--- src/rtl/emu_clk_val_gen.sv ---
// Emulated oscillator: registered clk_val request and dt_req timestep bound.
// Optional sticky timestep-violation flag dt_err under EMU_CLK_VAL_ERR_EN.
module emu_clk_val_gen #(
  parameter int DT_WIDTH = 32
) (
  input  logic                emu_clk,
  input  logic                emu_rst,
  input  logic                cke,
  input  logic [DT_WIDTH-1:0] half_period_lo,
  input  logic [DT_WIDTH-1:0] half_period_hi,
  input  logic [DT_WIDTH-1:0] emu_dt,
  output logic [DT_WIDTH-1:0] dt_req,
  output logic                clk_val
`ifdef EMU_CLK_VAL_ERR_EN
  ,
  output logic                dt_err
`endif
);

  typedef enum logic [1:0] {
    IDLE = 2'd0,
    LO   = 2'd1,
    HI   = 2'd2
  } state_e;

  localparam logic [DT_WIDTH-1:0] DT_MAX = {DT_WIDTH{1'b1}};
  localparam logic [DT_WIDTH-1:0] DT_ONE = {{(DT_WIDTH-1){1'b0}}, 1'b1};

  state_e              state_q, state_d;
  logic [DT_WIDTH-1:0] t_rem_q, t_rem_d;
  logic [DT_WIDTH-1:0] dt_req_q, dt_req_d;
  logic                clk_val_q, clk_val_d;
  logic                viol;

  // A zero-length phase would never let time advance, so load at least 1.
  function automatic logic [DT_WIDTH-1:0] clamp(
    input logic [DT_WIDTH-1:0] x
  );
    return (x == '0) ? DT_ONE : x;
  endfunction

  always_comb begin
    state_d   = state_q;
    t_rem_d   = t_rem_q;
    clk_val_d = clk_val_q;
    viol      = 1'b0;
    unique case (state_q)
      IDLE: begin
        if (cke) begin
          state_d   = LO;
          t_rem_d   = clamp(half_period_lo);
          clk_val_d = 1'b0;
        end
      end
      LO, HI: begin
        if (cke && emu_dt != '0) begin
          if (emu_dt >= t_rem_q) begin
            viol = emu_dt > t_rem_q;
            if (state_q == LO) begin
              state_d   = HI;
              t_rem_d   = clamp(half_period_hi);
              clk_val_d = 1'b1;
            end else begin
              state_d   = LO;
              t_rem_d   = clamp(half_period_lo);
              clk_val_d = 1'b0;
            end
          end else begin
            t_rem_d = t_rem_q - emu_dt;
          end
        end
      end
      default: begin
        state_d   = IDLE;
        t_rem_d   = '0;
        clk_val_d = 1'b0;
      end
    endcase
    dt_req_d = (cke && state_d != IDLE) ? t_rem_d : DT_MAX;
  end

  always_ff @(posedge emu_clk or posedge emu_rst) begin
    if (emu_rst) begin
      state_q   <= IDLE;
      t_rem_q   <= '0;
      dt_req_q  <= DT_MAX;
      clk_val_q <= 1'b0;
    end else begin
      state_q   <= state_d;
      t_rem_q   <= t_rem_d;
      dt_req_q  <= dt_req_d;
      clk_val_q <= clk_val_d;
    end
  end

  assign dt_req  = dt_req_q;
  assign clk_val = clk_val_q;

`ifdef EMU_CLK_VAL_ERR_EN
  logic dt_err_q, dt_err_d;

  always_comb begin
    dt_err_d = dt_err_q | viol;
  end

  always_ff @(posedge emu_clk or posedge emu_rst) begin
    if (emu_rst) begin
      dt_err_q <= 1'b0;
    end else begin
      dt_err_q <= dt_err_d;
    end
  end

  assign dt_err = dt_err_q;
`else
  logic unused_viol;
  assign unused_viol = viol;
`endif

endmodule
--- config.mk ---
export PLATFORM = asap7
export DESIGN_NAME = emu_clk_val_gen
export DESIGN_NICKNAME = d
export VERILOG_FILES = /design/src/rtl/emu_clk_val_gen.sv
export SDC_FILE = /design/constraint.sdc
export NUM_CORES = 1
export LEC_CHECK = 0
export ABC_AREA = 0
export BUFFER_PORTS_ARGS = -buffer_cell BUFx2_ASAP7_75t_R
export CAP_MARGIN = 20
export CORE_ASPECT_RATIO = 1.2
export CORE_MARGIN = 2.5
export CORE_UTILIZATION = 25
export CORNER = WC
export DETAILED_ROUTE_END_ITERATION = 8
export PLACE_DENSITY = 0.42
export SYNTH_ARGS = -nofsm -noshare
export SYNTH_HDL_FRONTEND = slang
export SYNTH_SLANG_ARGS = --single-unit
--- constraint.sdc ---
# times in ps, capacitances in fF
create_clock -name emu_clk -period 1065 [get_ports emu_clk]
set_input_delay 53.25 -clock emu_clk [delete_from_list [all_inputs] [get_ports emu_clk]]
set_output_delay 53.25 -clock emu_clk [all_outputs]
set_load 0.5 [all_outputs]
==> out/summary.txt, run 1 <==
Die ar. -> 627 sq um
Cells along the critical path -> AND2x2 > FAx1 > INVx1 > MAJx2 > OA21x2 > OAI21x1 > AO21x1 > AO21x2 > NAND2x2 > OA211x2 > OR3x1
Worst setup margin -> 303 ps
Post-CTS setup buffers -> 0
Mapped Area -> 100 sq um
Final Setup Violations -> 0
Fill count -> 1998
Hold-fix buffers at CTS -> 0
Ys async rst share -> 100%
Critical path's largest stage delay -> 109 ps
Core area -> 393 sq um
DRT Pass-1 Iters -> 4
DRC Markers -> 0
Commonest non-fill, non-tap cell in the layout -> BUFx2
Library cells used by synthesis -> 41
Worst slack at placement -> 312 ps
Commonest non-fill, non-tap cells in the layout -> BUFx2, INVx1, AO21x1
Worst hold path class -> in2async
CP arrival -> 833 ps
Synth Area per Inst -> 0.125 sq um
Crit path max-delay family -> compound AO/OA/AOI/OAI gates
IO Pins -> 132
Internal power -> 339 uW
Max_cap viols -> 0
Post-Synthesis Cells -> 802
Status -> complete, no violations
Crit-path slowest cell -> AO21x2
Num Clock Sinks -> 67
Antenna Cells -> 0
CP Max Fanout -> 30
Routed vias -> 8528
All-Layer GR Usage -> 6.81%
Clock latency on the worst-skew pair -> 80 ps
Ys flop type -> DFFASRHQNx1
Largest net degree at the start of global routing -> 36
Flip-flop and latch area -> 25.4 sq um
Fraction of layout cells with a size suffix above 1 -> 40.0%
YS warnings -> 1
Actual slew at the worst max-slew pin -> 246 ps
Height of the die -> 26.9 um
DR WL/cell -> 3.14 um
Area of the multi-input gates -> 68.1 sq um
Nets@finish -> 1083
Power share of the combinational group -> 69.4%
Lkg Pwr -> 1.11 uW
Worst vdd ir -> 0.000953 V
Initial Util -> 25.5%
CTS tree -> built
Startpoint types -> flop
Critical path required time -> 1135 ps
Setup TNS -> 0 ps
Vias in the first global route -> 7906
Sequential-to-total area share from yosys stat -> 25.3%
Setup CP Type -> reg2reg
H-tree depth -> 3
Avg Vias per Cell -> 7.43
RSZ-0062 raised after global routing -> false
Input/output buffers -> 131
Yosys top cell area share -> 25.3%
Final hold violation count -> 0
Max Buffers Root-to-Sink -> 2
Wire length on M2 -> 1360 um
HPWL reported at the end of detailed placement -> 2900 um
Pins Over Slew Limit -> 0
CTS root buffer -> BUFx8
Slew HR -> 23.2%
WL M4 -> 308 um
Detailed Route WL -> 3600 um
Clock Pin Slew Worst Setup and Hold Paths -> 23 ps
Smallest hold slack -> 3.87 ps
Sequential power share -> 20.7%
Max frequency -> 1310 MHz
Cts bufs inserted -> 9
#FFs+latches synth -> 67
Top cell type by total area after synthesis -> DFFASRHQNx1
Final ANT Viol Nets -> 0
Switching share of power -> 41.8%
Resized cells post-CTS -> 0
Die width -> 23.3 um
Minimum clock period -> 762 ps
Initial drt markers -> 156
Rows -> 80
Layout area overhead -> 17.6%
Synth top area cells -> DFFASRHQNx1, XOR2x2, AO21x1
Overflow after GRT -> 0
M3 WL -> 1720 um
CP Capture Type -> flop
PD cells -> 4960 nW/um^2
Worst path bufs/invs -> 1
Clk pwr share -> 9.9%
Final Skew -> 4.46 ps
Global placement routability congestion -> 0.572
First-pass GRT wire length -> 5090 um
Psw -> 244 uW
Post-route clock period utilization -> 71.6%
[cells in the mapped netlist (3+ instances only)]
| library cell | number |
|---|---|
| INVx1 | 95 |
| AO21x1 | 81 |
| DFFASRHQNx1 | 67 |
| AND2x2 | 60 |
| AND3x1 | 57 |
| XOR2x2 | 45 |
| NAND2x1 | 38 |
| OR2x2 | 29 |
| OR3x1 | 27 |
| OR4x1 | 27 |
| AO22x1 | 26 |
| BUFx2 | 26 |
| OA21x2 | 26 |
| MAJx2 | 19 |
| AO221x1 | 18 |
| OA211x2 | 18 |
| AO211x2 | 17 |
| NOR2x1 | 17 |
| AND4x1 | 15 |
| XNOR2x2 | 12 |
| AOI21x1 | 11 |
| OAI21x1 | 11 |
| OR5x1 | 11 |
| AOI22x1 | 9 |
| AOI211x1 | 7 |
| BUFx3 | 6 |
| AO32x1 | 4 |
| OAI22x1 | 4 |
| OA22x2 | 3 |
[final cells by class]
type                    count  area share (%)
multi-input cells         606            57.8
flip-flops and latches     67            21.6
inverters                  95            3.56
tie cells                  67            2.49
clock buffers              16            2.17
repair buffers            137            8.51
well taps                 160            3.96
[routing by layer]
metal / part of all wire [%] / GRT usage, % / vias to the layer above
M6: 0 / 0 / 0
M5: 6.1 / 3.04 / 0
M7: 0 / 0 / -
M3: 48 / 13.4 / 391
M2: 38 / 14.0 / 4859
M1: - / - / 3177
M4: 8.6 / 2.81 / 101
[power by group through the flow]
stage               registers (uW)  clock network, uW  logic (uW)
finish                         121               58.1         406
global route                   123               61.6         427
CTS                            121               59.5         409
detailed placement             122                  0         407
global placement               122                  0         409
floorplan                      117                  0         340
[final timing paths]
kind                                            start                    end  slack, ps  depth (start not counted)
worst max register to register   t_rem_q[0]$_DFF_PP0_   dt_req[14]$_DFF_PP1_        303                         11
worst min register to register  t_rem_q[28]$_DFF_PP0_  t_rem_q[28]$_DFF_PP0_        137                          2
max in group asynchronous                     emu_rst    dt_req[1]$_DFF_PP1_        858                          3
worst min-delay path                          emu_rst  t_rem_q[15]$_DFF_PP0_          4                          2
worst max-delay path             t_rem_q[0]$_DFF_PP0_   dt_req[14]$_DFF_PP1_        303                         11
min in group emu_clk               half_period_lo[23]  t_rem_q[23]$_DFF_PP0_         11                          2
[per-stage QoR]
stage | total power [uW] | utilization, % | cells | area [sq um]
global placement | 531 | 29.3 | 1132 | 115
global route | 612 | 30.0 | 1148 | 118
CTS | 589 | 30.0 | 1148 | 118
detailed placement | 529 | 29.3 | 1132 | 115
floorplan | 458 | - | 868 | 103
finish | 585 | 30.0 | 1148 | 118
[worst register-to-register path, stage delays in order (launching register included)]
cell and delay, ps:
DFFASRHQNx1 107, AND2x2 49, FAx1 31, INVx1 33
MAJx2 49, OA21x2 44, OAI21x1 32, AO21x1 62
AO21x2 110, NAND2x2 104, OA211x2 86, OR3x1 45
[cell families (layout without fill, tap and decap cells)]
| kind of cell | after synthesis | after routing | synth area share [%] |
|---|---|---|---|
| adder cells (fa/ha/maj) | 20 | 20 | 2.69 |
| buffers and inverters | 128 | 248 | 6.71 |
| flip-flops | 67 | 67 | 25.3 |
| XOR/XNOR | 57 | 57 | 9.12 |
| AO/OA/AOI/OAI | 240 | 240 | 29.3 |
| AND/OR/NAND/NOR | 289 | 289 | 26.8 |
| other | 1 | 67 | 0.0436 |
[sequential cells by signal, summed over array words and instances (netlist names)]
| name | count |
|---|---|
| t_rem_q | 32 |
| state_q | 2 |
| clk_val | 1 |
| dt_req | 32 |
(Power assumes the default switching activity.)
==> inputs of run 2 (changes only) <==
==> constraint.sdc (replaced) <==
# times in ps, capacitances in fF
create_clock -name emu_clk -period 760 [get_ports emu_clk]
set_input_delay 38 -clock emu_clk [delete_from_list [all_inputs] [get_ports emu_clk]]
set_output_delay 38 -clock emu_clk [all_outputs]
set_load 0.5 [all_outputs]
==> run 2 against run 1 <==
  * Worst setup slack worse by 230 ps
  * Clock skew up 0.97 ps
  * Routed wire length rose by 0.86%
==> out/summary.txt, run 2 (synthesis gave the netlist of run 1 again) <==
Final Skew -> 5.43 ps
Vias in the first global route -> 8008
Pins Over Slew Limit -> 0
Cells along the critical path -> AND2x2 > FAx1 > INVx1 > MAJx2 > OA21x2 > OAI21x1 > AO21x1 > AO21x2 > BUFx3 > AO21x1 > OA22x2 > AND2x2
Antenna Cells -> 0
Max Buffers Root-to-Sink -> 2
Worst setup margin -> 69.1 ps
Worst vdd ir -> 0.00149 V
Worst hold path class -> in2async
Slew HR -> 24.3%
Dpl cell area -> 116 sq um
Max_cap viols -> 0
Num Clock Sinks -> 67
HPWL reported at the end of detailed placement -> 2930 um
Setup CP Type -> reg2reg
Startpoint types -> flop
Clock latency on the worst-skew pair -> 81 ps
M2 usage -> 14.0%
M3 usage -> 13.8%
Cts bufs inserted -> 9
Core area -> 393 sq um
RSZ-0062 raised after global routing -> false
All-Layer GR Usage -> 6.80%
Grt M4 use -> 2.49%
Resized cells post-CTS -> 0
Overflow after GRT -> 0
Actual slew at the worst max-slew pin -> 242 ps
Avg Vias per Cell -> 7.43
Status -> complete, no violations
Commonest non-fill, non-tap cells in the layout -> BUFx2, INVx1, AO21x1
Input/output buffers -> 131
Commonest non-fill, non-tap cell in the layout -> BUFx2
CTS root buffer -> BUFx8
Die ar. -> 627 sq um
Max frequency -> 1450 MHz
Final ANT Viol Nets -> 0
Global placement routability congestion -> 0.574
Smallest hold slack -> 17.2 ps
First-pass GRT wire length -> 5090 um
Detailed Route WL -> 3630 um
Post-route clock period utilization -> 90.9%
Height of the die -> 26.9 um
Rows -> 80
Global route hottest layer -> M2
PD cells -> 6930 nW/um^2
IO Pins -> 132
DR WL/cell -> 3.13 um
CTS tree -> built
Die width -> 23.3 um
CP arrival -> 741 ps
Setup TNS -> 0 ps
Lkg Pwr -> 1.12 uW
Post-CTS setup buffers -> 0
Critical path required time -> 810 ps
Fraction of layout cells with a size suffix above 1 -> 40.6%
Critical path's largest stage delay -> 108 ps
Final Instance Area -> 118 sq um
H-tree depth -> 3
Routed vias -> 8603
Clock Pin Slew Worst Setup and Hold Paths -> 25 ps
Initial Util -> 25.5%
Final Setup Violations -> 0
Initial drt markers -> 221
Worst slack at placement -> 78.1 ps
Layout area overhead -> 18.2%
CP Max Fanout -> 29
Crit-path slowest cell -> DFFASRHQNx1
Largest net degree at the start of global routing -> 36
Minimum clock period -> 691 ps
Nets@finish -> 1093
Final hold violation count -> 0
DRT Pass-1 Iters -> 4
CP Capture Type -> flop
DRC Markers -> 0
[run 2: cell types whose count changed in the layout (fill, tap and decap cells not counted), sizes merged]
cell	change
BUF	+7
INV	+3
[run 2: worst paths after layout]
check	startpoint	end	slack, ps	cells after the start
worst min register to register	t_rem_q[28]$_DFF_PP0_	t_rem_q[28]$_DFF_PP0_	132	2
worst min-delay path	emu_rst	t_rem_q[14]$_DFF_PP0_	17	3
min in group emu_clk	half_period_lo[3]	t_rem_q[3]$_DFF_PP0_	23	3
worst max-delay path	t_rem_q[0]$_DFF_PP0_	t_rem_q[25]$_DFF_PP0_	69	12
worst max register to register	t_rem_q[0]$_DFF_PP0_	t_rem_q[25]$_DFF_PP0_	69	12
max in group asynchronous	emu_rst	dt_req[28]$_DFF_PP1_	536	4
[run 2: where the power goes]
part	leakage (uW)	internal (uW)	switching, uW
clock	0.0436	43.3	33.6
combinational	0.909	293	282
sequential	0.165	137	30.8
total	1.12	473	346
[run 2: final cells by class]
type | count | area [sq um]
clock buffer | 13 | 2.13
clock inverter | 3 | 0.233
fill | 2009 | 275
inverter | 95 | 4.20
multi-input combinational | 606 | 68.1
sequential | 67 | 25.4
tap | 160 | 4.67
tie | 67 | 2.93
timing repair buffer | 147 | 10.9
[run 2: per-layer routing]
layer / vias up / routed length, um
M7: - / 0
M1: 3197 / -
M5: 0 / 200
M6: 0 / 0
M3: 413 / 1750
M4: 101 / 297
M2: 4892 / 1380
[run 2: repair_timing]
| item | CTS | global route |
|---|---|---|
| endpoints found under the setup margin | 0 | 0 |
| hold buffers | 2 | 0 |
| hold endpoints to repair | 17 | 0 |
[run 2: metrics by stage]
step | total power, uW | cells | utilization (%)
after global placement | 750 | 1140 | 29.5
after detailed placement | 747 | 1140 | 29.5
after floorplan | 641 | 868 | -
final | 821 | 1158 | 30.1
after CTS | 827 | 1158 | 30.1
after global routing | 859 | 1158 | 30.1
[run 2: critical path, delay by kind of cell, from the launching register on]
kind / cells / cell delay (ps)
AO/OA/AOI/OAI: 6 / 282
AND/OR/NAND/NOR: 2 / 79
flip-flops: 1 / 108
buffers and inverters: 2 / 105
adder cells (fa/ha/maj): 2 / 80
==> inputs of run 3 (changes only) <==
--- a/config.mk
+++ b/config.mk
@@ -5,7 +5,7 @@
 export SDC_FILE = /design/constraint.sdc
 export NUM_CORES = 1
 export LEC_CHECK = 0
-export ABC_AREA = 0
+export ABC_AREA = 1
 export BUFFER_PORTS_ARGS = -buffer_cell BUFx2_ASAP7_75t_R
 export CAP_MARGIN = 20
 export CORE_ASPECT_RATIO = 1.2
==> run 3 against run 2 <==
  * Final cell count increased by 14%
  * Clock-buffer cell count is the same
  * Routed wire length increased by 2.3%
  * Clock skew is 0.49 ps lower
  * Largest cell class unchanged
==> out/summary.txt, run 3 <==
Status -> complete, no violations
Top-count cell post-synth -> INVx1
Library cells used by synthesis -> 33
CTS tree -> built
Worst setup margin -> 105 ps
Worst vdd ir -> 0.00200 V
Critical path required time -> 802 ps
Mapped Area -> 107 sq um
Largest net degree at the start of global routing -> 46
Area of the multi-input gates -> 69.8 sq um
#FFs+latches synth -> 67
First-pass GRT wire length -> 5250 um
Flip-flop and latch area -> 25.4 sq um
Dpl cell area -> 123 sq um
Yosys top cell area share -> 23.8%
Max_cap viols -> 0
CP arrival -> 698 ps
Fraction of layout cells with a size suffix above 1 -> 29.5%
Top cell type by total area after synthesis -> DFFASRHQNx1
Rows -> 83
Final ANT Viol Nets -> 0
Setup TNS -> 0 ps
Actual slew at the worst max-slew pin -> 234 ps
Max Buffers Root-to-Sink -> 2
All-Layer GR Usage -> 6.77%
Synth top area cells -> DFFASRHQNx1, AOI21x1, OAI21x1
CTS root buffer -> BUFx8
Finished Layout Cells -> 1315
Placed insts -> 1293
Global placement routability congestion -> 0.584
Layout area overhead -> 17.4%
Die width -> 23.9 um
Minimum clock period -> 655 ps
Startpoint types -> flop
Core area -> 421 sq um
CP Capture Type -> flop
Routed vias -> 8672
DRT Pass-1 Iters -> 3
M2 usage -> 13.6%
Height of the die -> 27.6 um
Clock Pin Slew Worst Setup and Hold Paths -> 25 ps
Final Skew -> 4.94 ps
Avg Vias per Cell -> 6.59
Final Instance Area -> 125 sq um
Overflow after GRT -> 0
Die ar. -> 660 sq um
Initial Util -> 25.4%
Synth Area per Inst -> 0.113 sq um
Detailed Route WL -> 3710 um
Final hold violation count -> 0
Worst hold path class -> in2async
Initial drt markers -> 113
Max frequency -> 1530 MHz
PD cells -> 7290 nW/um^2
CP Max Fanout -> 11
Post-Synthesis Cells -> 947
Commonest non-fill, non-tap cells in the layout -> INVx1, BUFx2, NOR2x1
Num Clock Sinks -> 67
Vias in the first global route -> 8086
IO Pins -> 132
Slew HR -> 26.8%
Nets@finish -> 1244
Sequential-to-total area share from yosys stat -> 23.8%
Final Setup Violations -> 0
Fill count -> 2232
Pins Over Slew Limit -> 0
M3 usage -> 14.5%
Ys async rst share -> 100%
H-tree depth -> 3
Ys flop type -> DFFASRHQNx1
Worst slack at placement -> 111 ps
RSZ-0062 raised after global routing -> false
Clock latency on the worst-skew pair -> 81 ps
Post-route clock period utilization -> 86.2%
HPWL reported at the end of detailed placement -> 3080 um
Input/output buffers -> 131
Antenna Cells -> 0
Grt M4 use -> 2.80%
Synth top cells by count -> INVx1, NOR2x1, AO21x1
Global route hottest layer -> M3
YS warnings -> 1
DRC Markers -> 0
Commonest non-fill, non-tap cell in the layout -> INVx1
Cts bufs inserted -> 9
Setup CP Type -> reg2reg
Lkg Pwr -> 1.16 uW
DR WL/cell -> 2.82 um
run 3: cell types whose count changed in the layout (fill, tap and decap cells not counted), sizes merged, moves of 26 or more:
cell / change
OAI21: +65
NOR2: +87
AOI21: +69
INV: +100
XOR2: -27
AND3: -41
NAND2: +27
OR2: -26
run 3: power breakdown:
part	internal, uW	switching, uW
combinational	277	385
clock	43.3	34.5
sequential	142	31.2
run 3: critical path: stages, from the launching register on:
cell         delay, ps
DFFASRHQNx1        114
NOR2x1              39
INVx2               20
NAND2x2             24
NOR2x1              31
NAND2x1             49
OAI21x1             34
AOI21x1             39
OAI21x1             34
NAND2x2             57
BUFx6f              52
NAND2x1             34
OAI21x1             34
AOI21x1             24
NAND2x1             25
run 3: path summary, 6_finish.rpt:
kind | slack [ps] | cells after the start | to | from
max | 105 | 14 | dt_req[0]$_DFF_PP1_ | t_rem_q[12]$_DFF_PP0_
max reg2reg | 105 | 14 | dt_req[0]$_DFF_PP1_ | t_rem_q[12]$_DFF_PP0_
min | 3 | 2 | t_rem_q[24]$_DFF_PP0_ | emu_rst
min reg2reg | 102 | 2 | clk_val$_DFFE_PP0P_ | clk_val$_DFFE_PP0P_
min in group emu_clk | 6 | 3 | dt_req[18]$_DFF_PP1_ | half_period_lo[18]
max in group asynchronous | 537 | 3 | dt_req[9]$_DFF_PP1_ | emu_rst
run 3: area by class of cell:
class	instances	share of cell area, %
Inverter	195	6.95
Timing Repair Buffer	153	9.07
Tap cell	166	3.86
Clock buffer	13	1.70
Clock inverter	3	0.186
Sequential cell	67	20.3
Multi-Input combinational cell	651	55.6
Tie cell	67	2.34
run 3: what timing repair did:
action | 4_1_cts | 5_1_grt
hold buffers | 6 | 0
gates resized for setup | 0 | 0
setup buffers | 0 | 0
endpoints found under the hold margin | 10 | 0
run 3: logic make-up (layout without fill, tap and decap cells):
family	Yosys count	in the layout	share of synthesized area, %
compound gates	298	298	30.5
other cells	1	67	0.0410
buf+inv	228	364	10.8
fa+ha+maj	16	16	2.03
simple gates	290	290	25.7
xor+xnor	47	47	7.06
flops	67	67	23.8
run 3: through the flow:
stage | hold WS (ps) | power [uW] | utilization, %
after floorplan | 50.2 | 729 | -
after global placement | 84.6 | 844 | 29.1
after detailed placement | 85.0 | 846 | 29.1
after CTS | 1.14 | 926 | 29.8
after global routing | 0.748 | 964 | 29.8
final | 3.30 | 914 | 29.8
run 3: metal layers:
metal	wire, um	share of wire, %
M2	1390	38
M3	1890	51
M4	310	8.3
M5	120	3.2
M6	0	0
M7	0	0
